==> config.mk <==
export PLATFORM = asap7
export DESIGN_NAME = circ_q_reader
export DESIGN_NICKNAME = d
export VERILOG_FILES = /design/src/rtl/circ_q_reader.sv
export SDC_FILE = /design/constraint.sdc
export NUM_CORES = 1
export LEC_CHECK = 0
export BUFFER_PORTS_ARGS = -buffer_cell BUFx2_ASAP7_75t_R
export CAP_MARGIN = 20
export CELL_PAD_IN_SITES_DETAIL_PLACEMENT = 1
export CELL_PAD_IN_SITES_GLOBAL_PLACEMENT = 1
export CORE_MARGIN = 2
export CORE_UTILIZATION = 47
export CORNER = TC
export CTS_BUF_LIST = BUFx16f_ASAP7_75t_R
export DETAILED_ROUTE_END_ITERATION = 8
export PLACE_DENSITY_LB_ADDON = 0.1
export SLEW_MARGIN = 25
export SYNTH_ARGS = -nofsm -noshare
export SYNTH_HDL_FRONTEND = slang
export SYNTH_SLANG_ARGS = --single-unit
==> constraint.sdc <==
# times in ps, capacitances in fF
create_clock -name clk -period 590 [get_ports clk]
set_clock_uncertainty 20 [all_clocks]
set_input_delay 59 -clock clk [delete_from_list [all_inputs] [get_ports clk]]
set_output_delay 59 -clock clk [all_outputs]
set_load 2 [all_outputs]
==> src/rtl/circ_q_reader.sv <==
// circ_q_reader: consumer-side engine for the circular word queue.
// Issues single-cycle read strobes while the queue is non-empty and there is
// room downstream, captures each returned word one cycle later into a small
// circular output buffer, and re-presents words on a valid/ready stream.
module circ_q_reader #(
  parameter int WORD_SZ   = 32,
  parameter int BUF_DEPTH = 2,
  parameter int CNT_W     = 16
) (
  input  logic                             clk,
  input  logic                             rst,
  input  logic                             en,
  input  logic                             q_empty,
  output logic                             q_rd,
  input  logic [WORD_SZ-1:0]               q_data,
  output logic                             out_valid,
  input  logic                             out_ready,
  output logic [WORD_SZ-1:0]               out_data,
  output logic [$clog2(BUF_DEPTH+1)-1:0]   buf_count,
  output logic [CNT_W-1:0]                 words_out
);

  localparam int CW = $clog2(BUF_DEPTH + 1);
  localparam int PW = (BUF_DEPTH > 1) ? $clog2(BUF_DEPTH) : 1;

  logic [WORD_SZ-1:0] mem_q [BUF_DEPTH];
  logic [WORD_SZ-1:0] mem_d [BUF_DEPTH];
  logic [PW-1:0]      head_q, head_d;
  logic [PW-1:0]      tail_q, tail_d;
  logic [CW-1:0]      count_q, count_d;
  logic               inflight_q, inflight_d;
  logic [CNT_W-1:0]   words_q, words_d;

  logic               pop;
  logic               capture;
  logic [CW:0]        occ;

  // Stream handshake, read-strobe gating and output presentation.
  always_comb begin
    pop       = (count_q != '0) & out_ready;
    capture   = inflight_q;
    // Occupancy this cycle once the in-flight word lands and any pop retires;
    // a pop implies count_q >= 1 so this never underflows.
    occ       = {1'b0, count_q} + {{CW{1'b0}}, inflight_q} - {{CW{1'b0}}, pop};
    q_rd      = en & ~q_empty & ~rst & (occ < (CW+1)'(BUF_DEPTH));
    out_valid = (count_q != '0);
    out_data  = (count_q != '0) ? mem_q[head_q] : '0;
    buf_count = count_q;
    words_out = words_q;
  end

  // Next-state for buffer storage, pointers, occupancy and handshake counter.
  always_comb begin
    for (int unsigned i = 0; i < BUF_DEPTH; i++) begin
      mem_d[i] = mem_q[i];
    end
    head_d     = head_q;
    tail_d     = tail_q;
    count_d    = count_q;
    inflight_d = q_rd;
    words_d    = words_q;

    if (capture) begin
      mem_d[tail_q] = q_data;
      tail_d = (tail_q == PW'(BUF_DEPTH - 1)) ? '0 : tail_q + 1'b1;
    end
    if (pop) begin
      head_d  = (head_q == PW'(BUF_DEPTH - 1)) ? '0 : head_q + 1'b1;
      words_d = words_q + 1'b1;
    end
    case ({capture, pop})
      2'b10:   count_d = count_q + 1'b1;
      2'b01:   count_d = count_q - 1'b1;
      default: count_d = count_q;
    endcase
  end

  // State registers; reset drops buffered and in-flight words.
  always_ff @(posedge clk) begin
    if (rst) begin
      for (int unsigned i = 0; i < BUF_DEPTH; i++) begin
        mem_q[i] <= '0;
      end
      head_q     <= '0;
      tail_q     <= '0;
      count_q    <= '0;
      inflight_q <= 1'b0;
      words_q    <= '0;
    end else begin
      for (int unsigned i = 0; i < BUF_DEPTH; i++) begin
        mem_q[i] <= mem_d[i];
      end
      head_q     <= head_d;
      tail_q     <= tail_d;
      count_q    <= count_d;
      inflight_q <= inflight_d;
      words_q    <= words_d;
    end
  end

endmodule

==> results of run 1 <==
## synth_stat cells
| master | n |
|---|---|
| AO21x1 | 5 |
| BUFx3 | 1 |
| AND3x1 | 12 |
| AO31x2 | 3 |
| INVx2 | 1 |
| AND4x1 | 3 |
| XOR2x2 | 3 |
| OR4x2 | 1 |
| OR3x2 | 1 |
| AND5x1 | 3 |
| NOR2x1 | 3 |
| NAND2x1 | 101 |
| OA21x2 | 1 |
| OR4x1 | 10 |
| AOI211x1 | 1 |
| BUFx2 | 32 |
| OR5x1 | 5 |
| OA211x2 | 97 |
| OR5x2 | 1 |
| AND2x2 | 8 |
| OR2x2 | 3 |
| OAI21x1 | 2 |
| OR3x1 | 4 |
| DFFHQNx1 | 86 |
| INVx1 | 58 |
| XNOR2x2 | 4 |
## flip-flops by register name, indices dropped and copies added (netlist names), named ones only
name / flops
buf_count: 2
tail_q: 1
mem_q: 64
head_q: 1
capture: 1
words_out: 16
## placed cells by master (no fill, tap or decap), types with 3 or more instances in the layout
master | Yosys | routed
BUFx3 | 1 | 5
XNOR2x2 | 4 | 4
INVx1 | 58 | 59
BUFx2 | 32 | 88
OR2x2 | 3 | 3
AND3x1 | 12 | 12
OR3x1 | 4 | 4
NAND2x1 | 101 | 101
AND2x2 | 8 | 8
NOR2x1 | 3 | 3
DFFHQNx1 | 86 | 85
AO21x1 | 5 | 5
AND5x1 | 3 | 3
OR4x1 | 10 | 10
OA211x2 | 97 | 97
AO31x2 | 3 | 3
XOR2x2 | 3 | 3
BUFx16f | 0 | 9
AND4x1 | 3 | 3
INVx2 | 1 | 5
OR5x1 | 5 | 5
## per-stage QoR
step | hold slack (ps) | total power [W]
floorplan | 34.69 | 0.0002279
global placement | 48.34 | 0.0002385
detailed placement | 49.67 | 0.0002392
CTS | 8.124 | 0.0004089
global route | 8.080 | 0.0004171
finish | 9.851 | 0.0004063
## layer usage
layer	up-vias	GRT usage	share of wire
M4	55	0.02317	0.072
M5	0	0.02913	0.057
M7	-	0	0
M2	2279	0.1434	0.42
M3	195	0.1208	0.45
M1	1680	-	-
M6	0	0	0
## power by group through the flow
stage	Combinational, W	Clock [W]	Sequential, W
after detailed placement	0.0000447	0	0.000194
after global routing	0.0000474	0.000179	0.000191
after CTS	0.0000450	0.000174	0.000190
final	0.0000444	0.000172	0.000190
after global placement	0.0000441	0	0.000194
after floorplan	0.0000370	0	0.000191
## cell families after synthesis
group | count (synthesis) | share of synthesized area
xor gates and xnor gates | 7 | 0.01927
AOI/OAI and AO/OA | 109 | 0.2225
and+or+nand+nor | 155 | 0.2416
DFF | 86 | 0.4305
buffers and inverters | 92 | 0.08611
## worst max-delay path, delay by kind of cell (launching register included)
family	cells	cell delay, ps
and+or+nand+nor	1	15
buffers and inverters	2	92
AOI/OAI and AO/OA	1	40
DFF	1	127
## worst max-delay path by stage
stage,end,slack [ps]
2_1_floorplan,out_data[22],319
3_3_place_gp,out_data[30],232
3_5_place_dp,out_data[29],228
4_1_cts,out_data[29],175
5_1_grt,out_data[30],164
6_report,out_data[29],174
## final cells by class
class | count | area, µm²
Fill cell | 889 | 51.37
Tap cell | 80 | 2.333
Inverter | 59 | 2.610
Timing Repair Buffer | 93 | 6.853
Clock buffer | 9 | 2.887
Sequential cell | 86 | 25.09
Clock inverter | 5 | 0.2624
Multi-Input combinational cell | 271 | 28.15
==> impl_metrics.env, run 1 <==
export IMPL_final_cells=603
export IMPL_routed_wirelength_mm=1.225
export IMPL_clk_pin_slew_worst_paths_ps=11
export IMPL_arrival_ps=337
export IMPL_status="completed"
export IMPL_routed_via_density=6.980
export IMPL_gp_congestion=0.5293
export IMPL_post_route_period_util=0.7054
export IMPL_areaGrowthSynthToFinish_pct=17.07
export IMPL_dp_hpwl_um=867.6
export IMPL_layout_drive_gt1_share=0.4398
export IMPL_required_ps=511
export IMPL_grt_util_all_layers=0.06458
export IMPL_n_antenna_cell=0
export IMPL_slowest_delay_ps=127
export IMPL_worstHoldStart="rst"
export IMPL_slew_headroom=0.4900
export IMPL_regToRegSetupSlack_ps=263
export IMPL_final_cell_area_um2=68.19
export IMPL_seq_area_frac_synth=0.4305
export IMPL_wl_m3_um=553
export IMPL_power_density_mw_per_mm2=5958
export IMPL_r2r_start="capture$_SDFF_PP0_"
export IMPL_htreeDepth=3
export IMPL_finalSetupTns_ps=0
export IMPL_ys_warn_count=1
export IMPL_p_clk_frac=0.422
export IMPL_synth_seq_cells=86
export IMPL_drc=0
export IMPL_cts_tree="built"
export IMPL_m2Wirelength_um=513
export IMPL_hold_viol=0
export IMPL_synth_area_leader_cell="DFFHQNx1"
export IMPL_io_pins=89
export IMPL_max_freq_mhz=2403
export IMPL_wire_per_inst_um=2.032
export IMPL_place_ws_ps=228.4
export IMPL_path_class="flip-flop to primary output"
export IMPL_nets=557
export IMPL_synth_nets=486
export IMPL_final_setup_worst_slack_ps=173.8
export IMPL_r2r_end="mem_q[1][18]$_SDFFE_PP0P_"
export IMPL_combPwrFrac=0.109
export IMPL_root_buffer="BUFx16f"
export IMPL_cts_buffers=9
export IMPL_cp_start_kind="flip-flop"
export IMPL_design_core_area_um2=119.6
export IMPL_synth_top_area_frac=0.4305
export IMPL_postCtsSetupBuffers=0
export IMPL_place_area_um2=65.04
export IMPL_period_needed_ps=416.2
export IMPL_p_seq_frac=0.468
export IMPL_fp_dieH_um=15.13
export IMPL_postLayoutCoreUtil=0.5704
export IMPL_drt_iter0_markers=83
export IMPL_critPathMaxFanout=37
export IMPL_synthCells=449
export IMPL_switching_power_w=0.00009514
export IMPL_rows=40
export IMPL_p_sw_frac=0.2342
export IMPL_wl_m4_um=88
export IMPL_cts_resized=0
export IMPL_drtAntennaViolNets=0
export IMPL_grt_overflow_total=0
export IMPL_end_kind="primary output"
export IMPL_drv_cap=0
export IMPL_rsz0062_at_grt="false"
export IMPL_ys_types=26
export IMPL_worst_pin_slew_ps=163.2
export IMPL_p_int_w=0.0003111
export IMPL_vdd_ir_drop_max_mv=4.469
export IMPL_worst_path_max_delay_cell="DFFHQNx2"
export IMPL_min_path_type="primary input to flip-flop"
export IMPL_vias=4209
export IMPL_drt_pass1_iter_count=3
export IMPL_dp_cells=589
export IMPL_min_to="words_out[12]$_SDFFE_PP0P_"
export IMPL_reg2reg_depth=4
export IMPL_die_w_um=15.13
export IMPL_leakage_nw=66.03
export IMPL_slew_violations=0
export IMPL_grt_pass1_vias=4069
export IMPL_ys_top_cells_by_area="DFFHQNx1 43%, OA211x2 19%, NAND2x1 15%"
export IMPL_initial_utilization=0.4872
export IMPL_syn_avg_cell_area_um2=0.1297
export IMPL_grt_max_degree=52
export IMPL_insertion_delay_ps=48
export IMPL_cts_sink_count=86
export IMPL_ctsLongestPathBuffers=2
export IMPL_cp_cell_sequence="BUFx3 -> NAND2x1 -> OA211x2 -> BUFx2"
export IMPL_setup_viol=0
export IMPL_design_die_area_um2=229.0
export IMPL_ctsHoldBuffers=0
export IMPL_grt_pass1_wl_mm=1.978
export IMPL_syn_area_um2=58.25
export IMPL_portBuffers=88
export IMPL_holdPathStages=2
(Power assumes the default switching activity.)
==> inputs of run 2 (changes only) <==
CORE_UTILIZATION = 44   (was 47)
clock period = 430 ps   (was 590 ps; I/O delays follow)
==> run 2 against run 1 <==
Count of clock-buffer cells in the layout unchanged. Worst hold slack got worse by 1.7 ps. Cell count increased by 1.8%. Power increased by 40%. Critical path depth unchanged. Sequential share of layout area decreased by 0.42 points. Worst setup slack got worse by 110 ps. Flip-flop and latch count unchanged.
==> impl_metrics.env, run 2 (synthesized netlist as in run 1, its figures left out) <==
export IMPL_io_pins=89
export IMPL_worstHoldStart="q_data[29]"
export IMPL_portBuffers=88
export IMPL_status="completed"
export IMPL_regToRegSetupSlack_ps=105
export IMPL_reg2reg_depth=5
export IMPL_holdPathStages=2
export IMPL_cts_resized=0
export IMPL_layout_drive_gt1_share=0.4491
export IMPL_fp_dieH_um=15.51
export IMPL_layout_common_cells="101 x NAND2x1, 97 x OA211x2, 91 x BUFx2, 85 x DFFHQNx1, 58 x INVx1"
export IMPL_arrival_ps=299
export IMPL_wire_per_inst_um=2.052
export IMPL_rsz0062_at_grt="false"
export IMPL_final_common_cell="NAND2x1"
export IMPL_drv_cap=0
export IMPL_cts_tree="built"
export IMPL_worst_pin_slew_ps=140.8
export IMPL_htreeDepth=3
export IMPL_critPathMaxFanout=36
export IMPL_final_cells=614
export IMPL_largest_register="mem_q"
export IMPL_gp_congestion=0.5503
export IMPL_n_fill_cell=918
export IMPL_cts_buffers=9
export IMPL_nets=562
export IMPL_ctsLongestPathBuffers=2
export IMPL_power_density_mw_per_mm2=8223
export IMPL_hold_viol=0
export IMPL_grt_max_degree=53
export IMPL_wl_m4_um=110
export IMPL_cp_start_kind="flip-flop"
export IMPL_finalSetupTns_ps=0
export IMPL_design_die_area_um2=240.4
export IMPL_min_to="mem_q[0][29]$_SDFFE_PP0P_"
export IMPL_routed_via_density=6.891
export IMPL_r2r_start="buf_count[0]$_SDFFE_PP0P_"
export IMPL_m2Wirelength_um=527
export IMPL_initial_utilization=0.4487
export IMPL_grt_pass1_wl_mm=2.020
export IMPL_wl_m3_um=565
export IMPL_design_core_area_um2=129.8
export IMPL_slew_headroom=0.5599
export IMPL_grt_overflow_total=0
export IMPL_root_buffer="BUFx16f"
export IMPL_setup_viol=0
export IMPL_clk_pin_slew_worst_paths_ps=11
export IMPL_cts_sink_count=86
export IMPL_end_kind="primary output"
export IMPL_grt_pass1_vias=3998
export IMPL_r2r_end="words_out[13]$_SDFFE_PP0P_"
export IMPL_period_needed_ps=361.5
export IMPL_insertion_delay_ps=48
export IMPL_dp_cells=595
export IMPL_path_class="flip-flop to primary output"
export IMPL_required_ps=367
export IMPL_leakage_nw=67.14
export IMPL_largest_register_ff_count=64
export IMPL_drtAntennaViolNets=0
export IMPL_die_w_um=15.51
export IMPL_drt_iter0_markers=128
export IMPL_drt_pass1_iter_count=3
export IMPL_dp_hpwl_um=868.5
export IMPL_rows=42
export IMPL_slew_violations=0
export IMPL_max_freq_mhz=2766
export IMPL_drc=0
export IMPL_min_path_type="primary input to flip-flop"
export IMPL_vias=4231
export IMPL_areaGrowthSynthToFinish_pct=18.42
export IMPL_post_route_period_util=0.8407
export IMPL_routed_wirelength_mm=1.260
export IMPL_n_antenna_cell=0
export IMPL_vdd_ir_drop_max_mv=2.916
export IMPL_grt_util_all_layers=0.06410
==> run 2: cell types whose count changed in the layout (fill, tap and decap cells not counted), sizes merged <==
cell / previous run / this run
BUF: 102 / 107
INV: 64 / 66
==> run 2: critical path, stage by stage (launching register included) <==
cell and delay (ps):
DFFHQNx1 68, AND2x2 41, INVx2 46, OA211x2 63, BUFx2 24
==> run 2: area by class of cell <==
| class | instances | area [µm²] | share of cell area |
|---|---|---|---|
| clock inverters | 7 | 0.4228 | 0.006130 |
| inverters | 59 | 2.610 | 0.03784 |
| multi-input cells | 271 | 28.15 | 0.4082 |
| repair buffers | 98 | 7.363 | 0.1067 |
| flip-flops and latches | 86 | 25.09 | 0.3638 |
| well taps | 84 | 2.449 | 0.03551 |
| clock buffers | 9 | 2.887 | 0.04185 |
==> run 2: repair_timing <==
action | in CTS | in global routing
hold buffers | 3 | 0
endpoints found under the hold margin | 2 | 0
setup buffers | 0 | 0
==> run 2: worst max path at each step <==
| stage | endpoint | start | cells after the start |
|---|---|---|---|
| final | out_data[21] | buf_count[0]$_SDFFE_PP0P_ | 4 |
| after CTS | out_data[21] | buf_count[0]$_SDFFE_PP0P_ | 4 |
| after global placement | words_out[13]$_SDFFE_PP0P_ | buf_count[0]$_SDFFE_PP0P_ | 5 |
| after floorplan | words_out[13]$_SDFFE_PP0P_ | buf_count[0]$_SDFFE_PP0P_ | 5 |
| after global routing | out_data[6] | buf_count[0]$_SDFFE_PP0P_ | 4 |
| after detailed placement | words_out[13]$_SDFFE_PP0P_ | buf_count[0]$_SDFFE_PP0P_ | 5 |
==> run 2: where the power goes <==
part	total, W	leakage (nW)	switching (W)	internal [W]
clock	0.000244	4.99	0.0000966	0.000148
combinational	0.0000654	43.1	0.0000344	0.0000310
sequential	0.000258	19.0	0.00000683	0.000251
==> run 2: metal layers <==
metal	share of wire	GRT usage
M7	0	0
M5	0.044	0.02844
M2	0.42	0.1422
M3	0.45	0.1147
M4	0.087	0.03012
M6	0	0
==> run 2: metrics by stage <==
stage | hold slack (ps) | setup slack, ps | util | power [W] | area (µm²)
5_1_grt | 7.409 | 56.41 | 0.5313 | 0.0005826 | 68.98
4_1_cts | 6.670 | 66.13 | 0.5313 | 0.0005708 | 68.98
2_1_floorplan | 18.69 | 161.5 | - | 0.0003127 | 58.25
6_report | 8.139 | 68.49 | 0.5313 | 0.0005672 | 68.98
3_3_place_gp | 44.08 | 104.9 | 0.5042 | 0.0003281 | 65.45
3_5_place_dp | 44.42 | 99.42 | 0.5042 | 0.0003287 | 65.45
==> inputs of run 3 (changes only) <==
CORE_UTILIZATION = 39   (was 44)
clock period = 310 ps   (was 430 ps; I/O delays follow)
==> run 3 against run 2 <==
Worst setup slack worse by 55 ps. First-iteration DRC count fell by 35%. Critical path type unchanged. Sequential share of layout area down 1.7 points. Clock power is 36% higher. Via count up 3.5%. Worst hold slack better by 1.3 ps. Largest cell class unchanged.
==> impl_metrics.env, run 3 (synthesized netlist as in run 1, its figures left out) <==
export IMPL_power_density_mw_per_mm2=10920
export IMPL_place_ws_ps=35.07
export IMPL_wire_per_inst_um=1.998
export IMPL_max_freq_mhz=3368
export IMPL_worst_pin_slew_ps=107.8
export IMPL_slew_headroom=0.6631
export IMPL_end_kind="primary output"
export IMPL_grt_pass1_vias=4268
export IMPL_final_setup_worst_slack_ps=13.10
export IMPL_rsz0062_at_grt="false"
export IMPL_design_die_area_um2=263.1
export IMPL_design_core_area_um2=144.3
export IMPL_drtAntennaViolNets=0
export IMPL_grt_util_all_layers=0.06109
export IMPL_ff_latch_area_um2=25.09
export IMPL_die_w_um=16.22
export IMPL_ctsLongestPathBuffers=2
export IMPL_setup_viol=0
export IMPL_areaGrowthSynthToFinish_pct=24.41
export IMPL_cts_buffers=9
export IMPL_portBuffers=88
export IMPL_initial_utilization=0.4035
export IMPL_gp_congestion=0.5282
export IMPL_routed_via_density=6.646
export IMPL_min_path_type="primary input to flip-flop"
export IMPL_drv_cap=0
export IMPL_grt_max_degree=65
export IMPL_status="completed"
export IMPL_cts_sink_count=86
export IMPL_final_cells=659
export IMPL_grt_pass1_wl_mm=2.107
export IMPL_period_needed_ps=296.9
export IMPL_dp_hpwl_um=907.2
export IMPL_layout_common_cells="126 x BUFx2, 101 x NAND2x1, 97 x OA211x2, 85 x DFFHQNx1, 58 x INVx1"
export IMPL_rows=44
export IMPL_slew_violations=0
export IMPL_vias=4380
export IMPL_multi_input_area_um2=28.21
export IMPL_vdd_ir_drop_max_mv=3.242
export IMPL_cts_tree="built"
export IMPL_drt_pass1_iter_count=3
export IMPL_htreeDepth=3
export IMPL_io_pins=89
export IMPL_fp_dieH_um=16.22
export IMPL_path_class="flip-flop to primary output"
export IMPL_largest_register_ff_count=64
export IMPL_root_buffer="BUFx16f"
export IMPL_drt_iter0_markers=83
export IMPL_finalSetupTns_ps=0
export IMPL_dp_cells=606
export IMPL_required_ps=259
export IMPL_insertion_delay_ps=48
export IMPL_drc=0
export IMPL_post_route_period_util=0.9578
export IMPL_arrival_ps=246
export IMPL_n_antenna_cell=0
export IMPL_nets=605
export IMPL_grt_overflow_total=0
export IMPL_clk_pin_slew_worst_paths_ps=12
export IMPL_leakage_nw=71.55
export IMPL_routed_wirelength_mm=1.317
export IMPL_n_fill_cell=999
export IMPL_cp_start_kind="flip-flop"
export IMPL_hold_viol=0
export IMPL_critPathMaxFanout=32
export IMPL_final_common_cell="BUFx2"
export IMPL_largest_register="mem_q"
export IMPL_layout_drive_gt1_share=0.4886
run 3: cell type report:
class,instances,share of cell area
Multi-Input combinational cell,271,0.3893
Timing Repair Buffer,141,0.1493
Clock inverter,5,0.003823
Clock buffer,9,0.03984
Sequential cell,86,0.3463
Inverter,59,0.03602
Tap cell,88,0.03541
run 3: worst max-delay path: stages (launching register included):
cell,delay [ps]
DFFHQNx2,56
BUFx3,52
NAND2x1,15
OA211x2,41
BUFx2,23
run 3: timing repair:
action / in CTS / in global routing
hold buffers: 38 / 0
setup endpoints to repair: 32 / 32
setup buffers: 1 / 0
endpoints found under the hold margin: 66 / 0
gates resized for setup: 0 / 2
run 3: final timing paths:
kind	startpoint	to	slack [ps]	depth (start not counted)
worst max-delay path	flip-flop	out_data[7]	13	4
worst min-delay path	rst	words_out[12]$_SDFFE_PP0P_	9	4
worst max register to register	words_out[2]$_SDFFE_PP0P_	words_out[13]$_SDFFE_PP0P_	33	4
worst min register to register	words_out[12]$_SDFFE_PP0P_	words_out[12]$_SDFFE_PP0P_	49	1
run 3: per-layer routing:
metal / up-vias / GRT usage / share of wire / routed length (µm)
M7: - / 0 / 0 / 0
M6: 0 / 0 / 0 / 0
M5: 0 / 0.02538 / 0.048 / 63
M4: 57 / 0.02355 / 0.074 / 97
M3: 180 / 0.1158 / 0.46 / 610
M2: 2367 / 0.1336 / 0.41 / 545
M1: 1776 / - / - / -
run 3: power breakdown:
group | leakage [nW] | switching, W | internal [W]
logic | 47.7 | 0.0000516 | 0.0000520
clock network | 4.83 | 0.000129 | 0.000202
registers | 19.0 | 0.00000820 | 0.000348
run 3: per-stage QoR:
| step | util | total power, W | instance area [µm²] | hold WS [ps] |
|---|---|---|---|---|
| 2_1_floorplan | - | 0.0004337 | 58.25 | 6.693 |
| 3_3_place_gp | 0.4597 | 0.0004590 | 66.35 | 30.84 |
| 3_5_place_dp | 0.4597 | 0.0004596 | 66.35 | 31.30 |
| 4_1_cts | 0.5014 | 0.0007980 | 72.38 | 8.196 |
| 5_1_grt | 0.5020 | 0.0008139 | 72.46 | 12.05 |
| 6_report | 0.5020 | 0.0007914 | 72.46 | 9.473 |
